===== config.mk =====
export PLATFORM = asap7
export DESIGN_NAME = ex_muldiv_unit
export DESIGN_NICKNAME = d
export VERILOG_FILES = /design/src/rtl/ex_muldiv_unit.sv
export SDC_FILE = /design/constraint.sdc
export NUM_CORES = 1
export LEC_CHECK = 0
export BUFFER_PORTS_ARGS = -buffer_cell BUFx4_ASAP7_75t_R
export CAP_MARGIN = 20
export CORE_MARGIN = 1
export CORE_UTILIZATION = 37
export CORNER = WC
export CTS_BUF_LIST = BUFx4_ASAP7_75t_R BUFx8_ASAP7_75t_R
export DETAILED_ROUTE_END_ITERATION = 10
export PLACE_DENSITY = 0.53
export REMOVE_ABC_BUFFERS = 1
export SETUP_SLACK_MARGIN = 15.0
export SLEW_MARGIN = 20
export SYNTH_ARGS = -nofsm -noshare
export SYNTH_HDL_FRONTEND = slang
export SYNTH_SLANG_ARGS = --single-unit

===== constraint.sdc =====
# times in ps, capacitances in fF
create_clock -name clk -period 1366 [get_ports clk]
set_input_delay 68.3 -clock clk [delete_from_list [all_inputs] [get_ports clk]]
set_output_delay 68.3 -clock clk [all_outputs]
set_load 0.5 [all_outputs]

===== src/rtl/ex_muldiv_unit.sv =====
// Iterative MULT/MULTU/DIV/DIVU into HI/LO: 33 edges start-to-write, 1 edge for divide-by-zero.
// Define MULDIV_EARLY_OUT_EN to let multiply leave CALC once the remaining multiplier bits are zero.
module ex_muldiv_unit #(
  parameter int WIDTH = 32
) (
  input  logic             clk,
  input  logic             reset,
  input  logic             start,
  input  logic [1:0]       op,
  input  logic [WIDTH-1:0] rs_data,
  input  logic [WIDTH-1:0] rt_data,
  input  logic             mt_we,
  input  logic             mt_sel,
  input  logic [WIDTH-1:0] mt_data,
  input  logic             mf_sel,
  output logic             busy,
  output logic             done,
  output logic [WIDTH-1:0] hi,
  output logic [WIDTH-1:0] lo,
  output logic [WIDTH-1:0] mf_data
);
  localparam logic [1:0] S_IDLE = 2'd0;
  localparam logic [1:0] S_CALC = 2'd1;
  localparam logic [1:0] S_SIGN = 2'd2;
  localparam int W2 = 2 * WIDTH;

  logic [1:0]       state_q, state_d;
  logic [5:0]       count_q, count_d;
  logic             div_q, div_d;
  logic             neg_q, neg_d;
  logic             rneg_q, rneg_d;
  logic [W2-1:0]    a_q, a_d;
  logic [W2-1:0]    p_q, p_d;
  logic [WIDTH-1:0] b_q, b_d;
  logic [WIDTH-1:0] hi_q, hi_d;
  logic [WIDTH-1:0] lo_q, lo_d;
  logic             done_q, done_d;

  logic             signed_in;
  logic [WIDTH-1:0] rs_mag, rt_mag;
  logic [WIDTH:0]   partial;
  logic [WIDTH-1:0] rem_sub;
  logic             mul_last, calc_last;
  logic [W2-1:0]    prod_fix;
  logic [WIDTH-1:0] quo_fix, rem_fix;

  assign signed_in = ~op[0];
  assign rs_mag    = (signed_in && rs_data[WIDTH-1]) ? -rs_data : rs_data;
  assign rt_mag    = (signed_in && rt_data[WIDTH-1]) ? -rt_data : rt_data;

  // Divide keeps {remainder, dividend/quotient} in p_q; partial is the shifted-in trial remainder.
  assign partial = p_q[W2-1:WIDTH-1];
  assign rem_sub = partial[WIDTH-1:0] - b_q;

`ifdef MULDIV_EARLY_OUT_EN
  assign mul_last = (b_q[WIDTH-1:1] == '0);
`else
  assign mul_last = 1'b0;
`endif
  assign calc_last = (count_q == 6'd31) || (!div_q && mul_last);

  assign prod_fix = neg_q  ? -p_q              : p_q;
  assign quo_fix  = neg_q  ? -p_q[WIDTH-1:0]   : p_q[WIDTH-1:0];
  assign rem_fix  = rneg_q ? -p_q[W2-1:WIDTH]  : p_q[W2-1:WIDTH];

  always_comb begin
    state_d = state_q;
    count_d = count_q;
    div_d   = div_q;
    neg_d   = neg_q;
    rneg_d  = rneg_q;
    a_d     = a_q;
    b_d     = b_q;
    p_d     = p_q;
    hi_d    = hi_q;
    lo_d    = lo_q;
    done_d  = 1'b0;
    case (state_q)
      S_IDLE: begin
        if (mt_we) begin
          if (mt_sel) hi_d = mt_data;
          else        lo_d = mt_data;
        end
        if (start) begin
          div_d   = op[1];
          count_d = '0;
          neg_d   = signed_in & (rs_data[WIDTH-1] ^ rt_data[WIDTH-1]);
          rneg_d  = signed_in & rs_data[WIDTH-1];
          a_d     = {{WIDTH{1'b0}}, rs_mag};
          b_d     = rt_mag;
          p_d     = '0;
          state_d = S_CALC;
          if (op[1]) begin
            p_d = {{WIDTH{1'b0}}, rs_mag};
            // Divide by zero skips CALC; SIGN passes the raw dividend through unsigned.
            if (rt_data == '0) begin
              p_d     = {rs_data, {WIDTH{1'b1}}};
              neg_d   = 1'b0;
              rneg_d  = 1'b0;
              state_d = S_SIGN;
            end
          end
        end
      end
      S_CALC: begin
        count_d = count_q + 6'd1;
        if (div_q) begin
          if (partial >= {1'b0, b_q}) p_d = {rem_sub, p_q[WIDTH-2:0], 1'b1};
          else                        p_d = {p_q[W2-2:0], 1'b0};
        end else begin
          if (b_q[0]) p_d = p_q + a_q;
          a_d = {a_q[W2-2:0], 1'b0};
          b_d = b_q >> 1;
        end
        if (calc_last) state_d = S_SIGN;
      end
      S_SIGN: begin
        hi_d    = div_q ? rem_fix : prod_fix[W2-1:WIDTH];
        lo_d    = div_q ? quo_fix : prod_fix[WIDTH-1:0];
        done_d  = 1'b1;
        state_d = S_IDLE;
      end
      default: state_d = S_IDLE;
    endcase
  end

  always_ff @(posedge clk or posedge reset) begin
    if (reset) begin
      state_q <= S_IDLE;
      count_q <= '0;
      div_q   <= 1'b0;
      neg_q   <= 1'b0;
      rneg_q  <= 1'b0;
      a_q     <= '0;
      b_q     <= '0;
      p_q     <= '0;
      hi_q    <= '0;
      lo_q    <= '0;
      done_q  <= 1'b0;
    end else begin
      state_q <= state_d;
      count_q <= count_d;
      div_q   <= div_d;
      neg_q   <= neg_d;
      rneg_q  <= rneg_d;
      a_q     <= a_d;
      b_q     <= b_d;
      p_q     <= p_d;
      hi_q    <= hi_d;
      lo_q    <= lo_d;
      done_q  <= done_d;
    end
  end

  assign busy    = (state_q != S_IDLE);
  assign done    = done_q;
  assign hi      = hi_q;
  assign lo      = lo_q;
  assign mf_data = mf_sel ? hi_q : lo_q;
endmodule


==> results of run 1 <==
## worst min-delay path by stage
stage,to,slack [ps],cells past startpoint
finish,p_q[45]$_DFFE_PP0P_,15,3
CTS,lo[21]$_DFFE_PP0P_,6,3
detailed placement,neg_q$_DFFE_PP0P_,83,1
global placement,neg_q$_DFFE_PP0P_,81,1
global route,lo[25]$_DFFE_PP0P_,5,4
floorplan,neg_q$_DFFE_PP0P_,80,2
## cell type report
| cell class | count | area (µm²) | area share (%) |
|---|---|---|---|
| inverters | 198 | 8.78 | 2.16 |
| clock inverters | 7 | 0.569 | 0.140 |
| tie cells | 236 | 10.3 | 2.54 |
| well taps | 291 | 8.49 | 2.09 |
| clock buffers | 53 | 8.47 | 2.09 |
| multi-input cells | 2281 | 255 | 62.9 |
| repair buffers | 245 | 24.5 | 6.04 |
| flip-flops and latches | 236 | 89.5 | 22.0 |
## flip-flops by register name, indices dropped and copies added, names as in the netlist, 2 cells and up
| signal | cells |
|---|---|
| count_q | 6 |
| hi | 32 |
| state_q | 2 |
| a_q | 64 |
| b_q | 32 |
| lo | 32 |
| p_q | 64 |
## placed cells by master, fill, tap and decap left out, drive strengths merged, types with 16 or more instances in the layout
master,count
OA22,24
NAND2,217
AO32,21
AOI21,89
OR3,93
BUF,298
AO21,298
AND4,65
OR2,110
XNOR2,215
XOR2,108
OA211,160
AND2,168
MAJ,55
AND3,108
AO221,56
NOR2,56
OR4,27
DFFASRHQN,236
AND5,16
INV,205
TIEHI,236
OAI22,37
OA21,186
AO22,16
OAI21,78
## critical path, cell delays in order (launching register included)
cell	delay, ps
DFFASRHQNx1	170
INVx1	98
OA211x2	77
OR2x2	40
OR2x2	38
AO221x1	59
AO221x1	95
NOR2x1	26
BUFx2	94
NOR3x1	41
OR5x1	76
AOI22x1	24
## kinds of logic (layout without fill, tap and decap cells)
| kind of cell | count (synthesis) | count (layout) |
|---|---|---|
| adder cells (fa/ha/maj) | 57 | 57 |
| AND/OR/NAND/NOR | 882 | 882 |
| flip-flops | 236 | 236 |
| other | 1 | 236 |
| AO/OA/AOI/OAI | 1019 | 1019 |
| buffers and inverters | 439 | 503 |
| XOR/XNOR | 323 | 323 |
## power groups by stage
| stage | sequential [mW] | combinational [mW] | clock (mW) |
|---|---|---|---|
| detailed placement | 0.422 | 1.55 | 0 |
| CTS | 0.419 | 1.55 | 0.162 |
| global placement | 0.420 | 1.55 | 0 |
| global route | 0.429 | 1.62 | 0.169 |
| floorplan | 0.402 | 1.26 | 0 |
| finish | 0.423 | 1.57 | 0.161 |
## repair_timing
action,in CTS,in global routing
hold buffers,5,0
endpoints found under the hold margin,19,0
gates resized for setup,0,0
## routing by layer
metal  vias up  GRT usage (%)  wire length (µm)
M3        2470           24.2              5710
M7           -              0                 0
M2       17993           30.6              4810
M1       10777              -                 -
M4         265           2.98              1340
M6           0              0                 4
M5           6           2.56               373
==> metrics, run 1 <==
count leader, synth AO21x1; post-CTS repair timing setup buffer count 0; period utilisation layout 64.9%; vias in the first global route 26282; commonest cells in the netlist AO21x1 (298), BUFx2 (236), DFFASRHQNx1 (236); RSZ-0062 raised after global routing false; final-report hold violation count 0; die area 1130 µm²; Yosys reg bits 236; Worst-Skew Late Latency 127 ps; cell taking the most area after synthesis DFFASRHQNx1; Layout Cells excl Fill 3547; clock period minus worst slack 886 ps; complex-gate fraction of the synthesized area 31.1%; Final ANT Viol Nets 0; final setup TNS 0 ps; Primary FF master, synth DFFASRHQNx1; Initial Utilization 37.5%; PD cells 5310 nW/µm²; pin count of the biggest net entering global routing 68; Clock Pin Slew Worst Setup and Hold Paths 21 ps; CP max FO 23; CTS Sinks 236; I/O Buffers 201; post-place setup slack 503 ps; Cell variety after synth 42; adder-cell share of the synthesized area 2.06%; 1st-pass router iterations 5; flop-to-flop setup slack 480 ps; DR vias 31511; Logic pwr share 72.9%; Layout Nets 3340; Mapped Cells 2957; Routed WL per cell 3.45 µm; R2R Path End p_q[45]$_DFFE_PP0P_; area grow syn2layout 9.38%; clock share of power 7.5%; dpl hpwl 9.49 mm; FILL cells 5121; Syn Area/Cell 0.125 µm²; CTS max path bufs 3; via/cell ratio 8.88; Max Transition Viols Final 0; core area 989 µm²; DRC 0; total gr overflow 0; IO Pins 202; drt initial violations 831; Sw Share 44.5%; Critical Path AT 970 ps; WP data required 1449 ps; first-pass GRT wire length 17.2 mm; Rows 116; Worst Setup End Kind register; synth warn 1; area share of and/or/nand/nor cells after synthesis 21.6%; final instance area 406 µm²; Die X 33.7 µm; ant diodes 0; ys async rst share 100%; sequential share of power 19.6%; fraction of layout cells with a size suffix above 1 41.9%; routability cong. 0.630; Final WS setup 480 ps; Max Fclk 1.13 GHz; Critical R2R Launch p_q[51]$_DFFE_PP0P_; source of the worst hold timing path rs_data[13]; total wire length 12.2 mm; Int Power 1.19 mW; Synth top area share 24.1%; Placed Cells 3480; Pwr Total 2.15 mW; max cap viols 0; endpoints failing setup 0; Worst VDD drop 1.54 mV; register area share after synthesis 24.1%; crit path to p_q[45]$_DFFE_PP0P_; CP startpoint p_q[51]$_DFFE_PP0P_; GR Util All Layers 12.4%; top post-synthesis cells by area DFFASRHQNx1 (24%), XNOR2x2 (9.3%), AO21x1 (7.0%); static leakage 4090 nW; Worst Hold Class input pin to register; DP Area 396 µm²; Switch Pwr 0.958 mW; largest family of logic cells by synthesized area compound AO/OA/AOI/OAI gates; Die Span Y 33.7 µm; WHS 14.8 ps; xor/xnor share of the synthesized area 14.0%; CTS tree done; R2R cell count 11; Clock Skews 10.4 ps; cell area after synthesis 371 µm²; CTS buffer count 36; Slew @ Worst Pin 244 ps; WS Path Type register to register; outcome finished, final reports clean; fin util 41.0%; root buffer cell BUFx8; startpoint type of the worst setup path register; H-tree Lvls 2; Relative slew margins 23.6%
Power figures use the tool's default switching activity.
==> inputs of run 2 (changes only) <==
==> constraint.sdc (replaced) <==
# times in ps, capacitances in fF
create_clock -name clk -period 880 [get_ports clk]
set_input_delay 44 -clock clk [delete_from_list [all_inputs] [get_ports clk]]
set_output_delay 44 -clock clk [all_outputs]
set_load 0.5 [all_outputs]
==> run 2 against run 1 <==
Effect of this change: non-clock buffer count increased by 110; combinational power increased by 59%; worst setup slack got worse by 390 ps; global-route usage decreased by 0.42 points; sequential power increased by 42%; register-to-register slack got worse by 390 ps; design area increased by 2.0%; die area unchanged; final cell count increased by 3.0%; clock-buffer cell count decreased by 3; sequential share of layout area decreased by 0.44 points; critical endpoint is now p_q[60]$_DFFE_PP0P_; largest power group unchanged.
==> metrics, run 2 (synthesis results as in run 1) <==
outcome finished, final reports clean; dpl hpwl 9.29 mm; clock share of power 7.3%; Sw Share 44.0%; core area 989 µm²; drt initial violations 657; via/cell ratio 8.53; Worst Hold Depth 3; WHS 10.6 ps; R2R cell count 12; CTS hold repair buffers 57; commonest cells after routing, fill and taps aside AO21x1 (297), DFFASRHQNx1 (236), TIEHIx1 (236); PostCTS Resize Cnt 0; Worst Setup End Kind register; startpoint type of the worst setup path register; Clock Pin Slew Worst Setup and Hold Paths 21 ps; vias in the first global route 26708; CP max FO 7; die area 1130 µm²; Worst-Skew Late Latency 126 ps; WP data required 971 ps; first-pass GRT wire length 16.8 mm; Worst VDD drop 2.43 mV; Initial Utilization 37.5%; FILL cells 5073; final-report hold violation count 0; worst hold path endpoint p_q[37]$_DFFE_PP0P_; RSZ-0062 raised after global routing false; post-place setup slack 75.5 ps; Relative slew margins 23.3%; CTS tree done; total wire length 11.8 mm; total gr overflow 0; Switch Pwr 1.47 mW; biggest regs a_q (64), p_q (64); Routed WL per cell 3.23 µm; GR Util All Layers 11.9%; Slew @ Worst Pin 245 ps; Critical R2R Launch p_q[1]$_DFFE_PP0P_; Critical Path AT 883 ps; max cap viols 0; clock period minus worst slack 792 ps; CTS max path bufs 3; final setup TNS 0 ps; CTS Sinks 236; Layout Nets 3449; Final ANT Viol Nets 0; H-tree Lvls 2; fraction of layout cells with a size suffix above 1 43.7%; Die Span Y 33.7 µm; Clock Skews 11.1 ps; R2R Path End p_q[60]$_DFFE_PP0P_; DRC 0; Max Transition Viols Final 0; CTS buffer count 35; static leakage 4220 nW; endpoints failing setup 0; root buffer cell BUFx8; period utilisation layout 90.0%; WS Path Type register to register; pin count of the biggest net entering global routing 65; routability cong. 0.617; 1st-pass router iterations 4; CP startpoint p_q[1]$_DFFE_PP0P_; area grow syn2layout 11.6%; Rows 116; Int Power 1.87 mW; Max Fclk 1.26 GHz; sequential share of power 18.0%; source of the worst hold timing path rs_data[5]; commonest non-fill, non-tap cell in the layout AO21x1; ant diodes 0; I/O Buffers 201; Die X 33.7 µm; Final WS setup 88.1 ps; Worst Hold Class input pin to register; IO Pins 202; flop-to-flop setup slack 88 ps; Logic pwr share 74.7%; post-CTS repair timing setup buffer count 0; PD cells 8070 nW/µm²; DR vias 31158
-- run 2: worst max-delay path, cell delays in order (launching register included) --
cell and delay (ps):
DFFASRHQNx1 122, INVx1 53, FAx1 60, OA21x2 47, OAI22x1 32, AO221x1 81
AO21x1 64, OA31x2 46, OR3x1 66, AO221x1 57, XOR2x2 53, AO221x1 37
OA22x2 34
-- run 2: final cells by class --
type | instances | area [µm²] | share of cell area, %
clock buffers | 50 | 8.31 | 2.01
clock inverters | 6 | 0.496 | 0.120
inverters | 198 | 8.78 | 2.12
multi-input cells | 2281 | 255 | 61.6
flip-flops and latches | 236 | 89.5 | 21.6
well taps | 291 | 8.49 | 2.05
tie cells | 236 | 10.3 | 2.49
repair buffers | 355 | 33.0 | 7.96
-- run 2: power by group through the flow --
| stage | Clock [mW] | Combinational (mW) | Sequential [mW] |
|---|---|---|---|
| finish | 0.244 | 2.49 | 0.602 |
| global route | 0.259 | 2.58 | 0.611 |
| CTS | 0.248 | 2.47 | 0.597 |
| detailed placement | 0 | 2.46 | 0.602 |
| global placement | 0 | 2.46 | 0.599 |
| floorplan | 0 | 1.96 | 0.623 |
-- run 2: per-layer routing --
layer | routed length [µm] | up-vias | track usage (%)
M7 | 0 | - | 0
M5 | 328 | 2 | 2.32
M1 | - | 10993 | -
M6 | 0 | 2 | 0
M4 | 1140 | 222 | 2.74
M2 | 4690 | 17814 | 29.2
M3 | 5630 | 2125 | 23.8
-- run 2: how the worst max path moves through the flow --
stage / to / slack, ps / depth (start not counted)
6_report: p_q[60]$_DFFE_PP0P_ / 88 / 12
5_1_grt: p_q[60]$_DFFE_PP0P_ / 64 / 12
4_1_cts: p_q[60]$_DFFE_PP0P_ / 87 / 12
3_5_place_dp: p_q[57]$_DFFE_PP0P_ / 76 / 10
3_3_place_gp: p_q[57]$_DFFE_PP0P_ / 82 / 10
2_1_floorplan: p_q[25]$_DFFE_PP0P_ / -662 / 6
-- run 2: metrics by stage --
stage	std cells	util [%]	instance area (µm²)	power, mW
after floorplan	2951	-	364	2.58
after global placement	3536	40.5	400	3.06
after detailed placement	3536	40.5	400	3.06
after CTS	3649	41.8	413	3.32
after global routing	3653	41.8	414	3.45
final	3653	41.8	414	3.34
==> inputs of run 3 (changes only) <==
--- a/config.mk
+++ b/config.mk
@@ -12,6 +12,7 @@
 export CORNER = WC
 export CTS_BUF_LIST = BUFx4_ASAP7_75t_R BUFx8_ASAP7_75t_R
 export DETAILED_ROUTE_END_ITERATION = 10
+export MAX_ROUTING_LAYER = M5
 export PLACE_DENSITY = 0.53
 export REMOVE_ABC_BUFFERS = 1
 export SETUP_SLACK_MARGIN = 15.0
@@ -19,3 +20,4 @@
 export SYNTH_ARGS = -nofsm -noshare
 export SYNTH_HDL_FRONTEND = slang
 export SYNTH_SLANG_ARGS = --single-unit
+export TNS_END_PERCENT = 20
==> constraint.sdc (replaced) <==
# times in ps, capacitances in fF
create_clock -name clk -period 880 [get_ports clk]
set_input_delay 88 -clock clk [delete_from_list [all_inputs] [get_ports clk]]
set_output_delay 88 -clock clk [all_outputs]
set_load 0.5 [all_outputs]
==> run 3 against run 2 <==
Effect of this change: fmax rose by 0.63%; clock power rose by 9.8%; first-iteration DRC count rose by 12%; hold slack improved by 0.35 ps; core utilization fell by 0.23 points; clock skew rose by 0.44 ps; critical endpoint unchanged; combinational power barely moved; via count fell by 0.97%.
==> metrics, run 3 (synthesis results as in run 1) <==
outcome finished, final reports clean; period utilisation layout 89.4%; Initial Utilization 37.5%; Max Fclk 1.27 GHz; I/O Buffers 201; CP top delay family compound AO/OA/AOI/OAI gates; DRC 0; final-report hold violation count 0; Layout Cells excl Fill 3603; static leakage 4210 nW; Rows 116; 1st-pass router iterations 5; flop-to-flop setup slack 93 ps; wl on M2 4.66 mm; fraction of layout cells with a size suffix above 1 42.9%; Routed WL per cell 3.25 µm; CP most frequent cell AO221x1; Worst Hold Class input pin to asynchronous set/reset pin; endpoints failing setup 0; H-tree Lvls 2; routability cong. 0.709; Die Span Y 33.7 µm; Critical Path Slowest Stage Cell DFFASRHQNx1; drt initial violations 737; startpoint type of the worst setup path register; critical-path cell list NOR2x1, FAx1, OA21x2, OAI22x1, AO221x1, AO21x1, OA31x2, OR3x1, AO221x1, XOR2x2, AO221x1, OA22x2; dpl hpwl 9.24 mm; GR Util All Layers 15.5%; first-pass GRT wire length 16.8 mm; post-CTS repair timing setup buffer count 0; Critical R2R Launch a_q[0]$_DFFE_PP0P_; clock period minus worst slack 787 ps; die area 1130 µm²; DR WL M4 1.12 mm; Clock Pin Slew Worst Setup and Hold Paths 21 ps; total gr overflow 0; WP data required 971 ps; area grow syn2layout 11.0%; Relative slew margins 19.3%; post-place setup slack 39.1 ps; total wire length 11.7 mm; Pwr Total 3.36 mW; WHS 10.9 ps; CTS tree done; Layout Nets 3391; Worst-Skew Late Latency 127 ps; Clock Skews 11.5 ps; IO Pins 202; R2R Path End p_q[60]$_DFFE_PP0P_; Final ANT Viol Nets 0; core area 989 µm²; PD cells 8160 nW/µm²; CTS buffer count 36; Critical Path AT 878 ps; RSZ-0062 raised after global routing false; worst path bufs/invs 0; Slew @ Worst Pin 258 ps; R2R cell count 12; via/cell ratio 8.56; commonest cells after routing, fill and taps aside AO21x1 (297), DFFASRHQNx1 (236), TIEHIx1 (236); CTS max path bufs 3; Worst VDD drop 2.36 mV; Die X 33.7 µm; ant diodes 0; Placed Cells 3532; CTS hold repair buffers 0; PostCTS Resize Cnt 0; biggest regs a_q (64), p_q (64); WS Path Type register to register; root buffer cell BUFx8; DR vias 30856; routed length on M3 5.60 mm; crit-path max cell delay 116 ps; Worst Setup End Kind register; Final WS setup 93.0 ps; CTS Sinks 236; commonest non-fill, non-tap cell in the layout AO21x1; pin count of the biggest net entering global routing 67; vias in the first global route 26565; Max Transition Viols Final 0; CP max FO 5; max cap viols 0
[run 3: cell types whose count changed in the layout (fill, tap and decap cells not counted), sizes merged]
cell	previous run	this run
BUF	405	354
INV	204	205
[run 3: layout make-up]
| cell class | instances | area, µm² |
|---|---|---|
| inverter | 198 | 8.78 |
| fill | 5114 | 578 |
| clock inverter | 7 | 0.539 |
| tap | 291 | 8.49 |
| sequential | 236 | 89.5 |
| clock buffer | 58 | 9.49 |
| tie | 236 | 10.3 |
| timing repair buffer | 296 | 29.5 |
| multi-input combinational | 2281 | 255 |
[run 3: worst reg2reg max path: stages (launching register included)]
cell and delay, ps:
DFFASRHQNx1 116, NOR2x1 37, FAx1 52, OA21x2 47, OAI22x1 34, AO221x1 89
AO21x1 68, OA31x2 48, OR3x1 71, AO221x1 62, XOR2x2 55, AO221x1 39
OA22x2 34
[run 3: how the worst max path moves through the flow]
stage,start,end,slack [ps],depth (start not counted)
floorplan,div_q$_DFFE_PP0P_,p_q[25]$_DFFE_PP0P_,-662,6
global placement,rt_data[3],p_q[29]$_DFFE_PP0P_,44,9
detailed placement,rt_data[3],p_q[29]$_DFFE_PP0P_,39,9
CTS,a_q[0]$_DFFE_PP0P_,p_q[60]$_DFFE_PP0P_,100,12
global route,a_q[0]$_DFFE_PP0P_,p_q[60]$_DFFE_PP0P_,76,12
finish,a_q[0]$_DFFE_PP0P_,p_q[60]$_DFFE_PP0P_,93,12
[run 3: where the power goes]
group          internal [mW]  leakage [nW]  switching, mW
Combinational           1.32          3480           1.17
Sequential             0.412           550          0.189
Clock                  0.163           185          0.105
Total                   1.89          4210           1.47
[run 3: metal layers]
layer | share of wire, % | vias to the layer above | global-route usage [%]
M3 | 48 | 1993 | 23.7
M6 | 0 | 0 | -
M4 | 9.5 | 210 | 2.48
M1 | - | 10884 | -
M2 | 40 | 17769 | 29.4
M5 | 2.9 | 0 | 2.52
M7 | 0 | - | -
[run 3: per-stage QoR]
step           setup TNS (ps)  util, %  cell area [µm²]
2_1_floorplan         -157269        -              364
3_3_place_gp                0     40.4              400
3_5_place_dp                0     40.4              400
4_1_cts                     0     41.4              410
5_1_grt                     0     41.6              412
6_report                    0     41.6              412
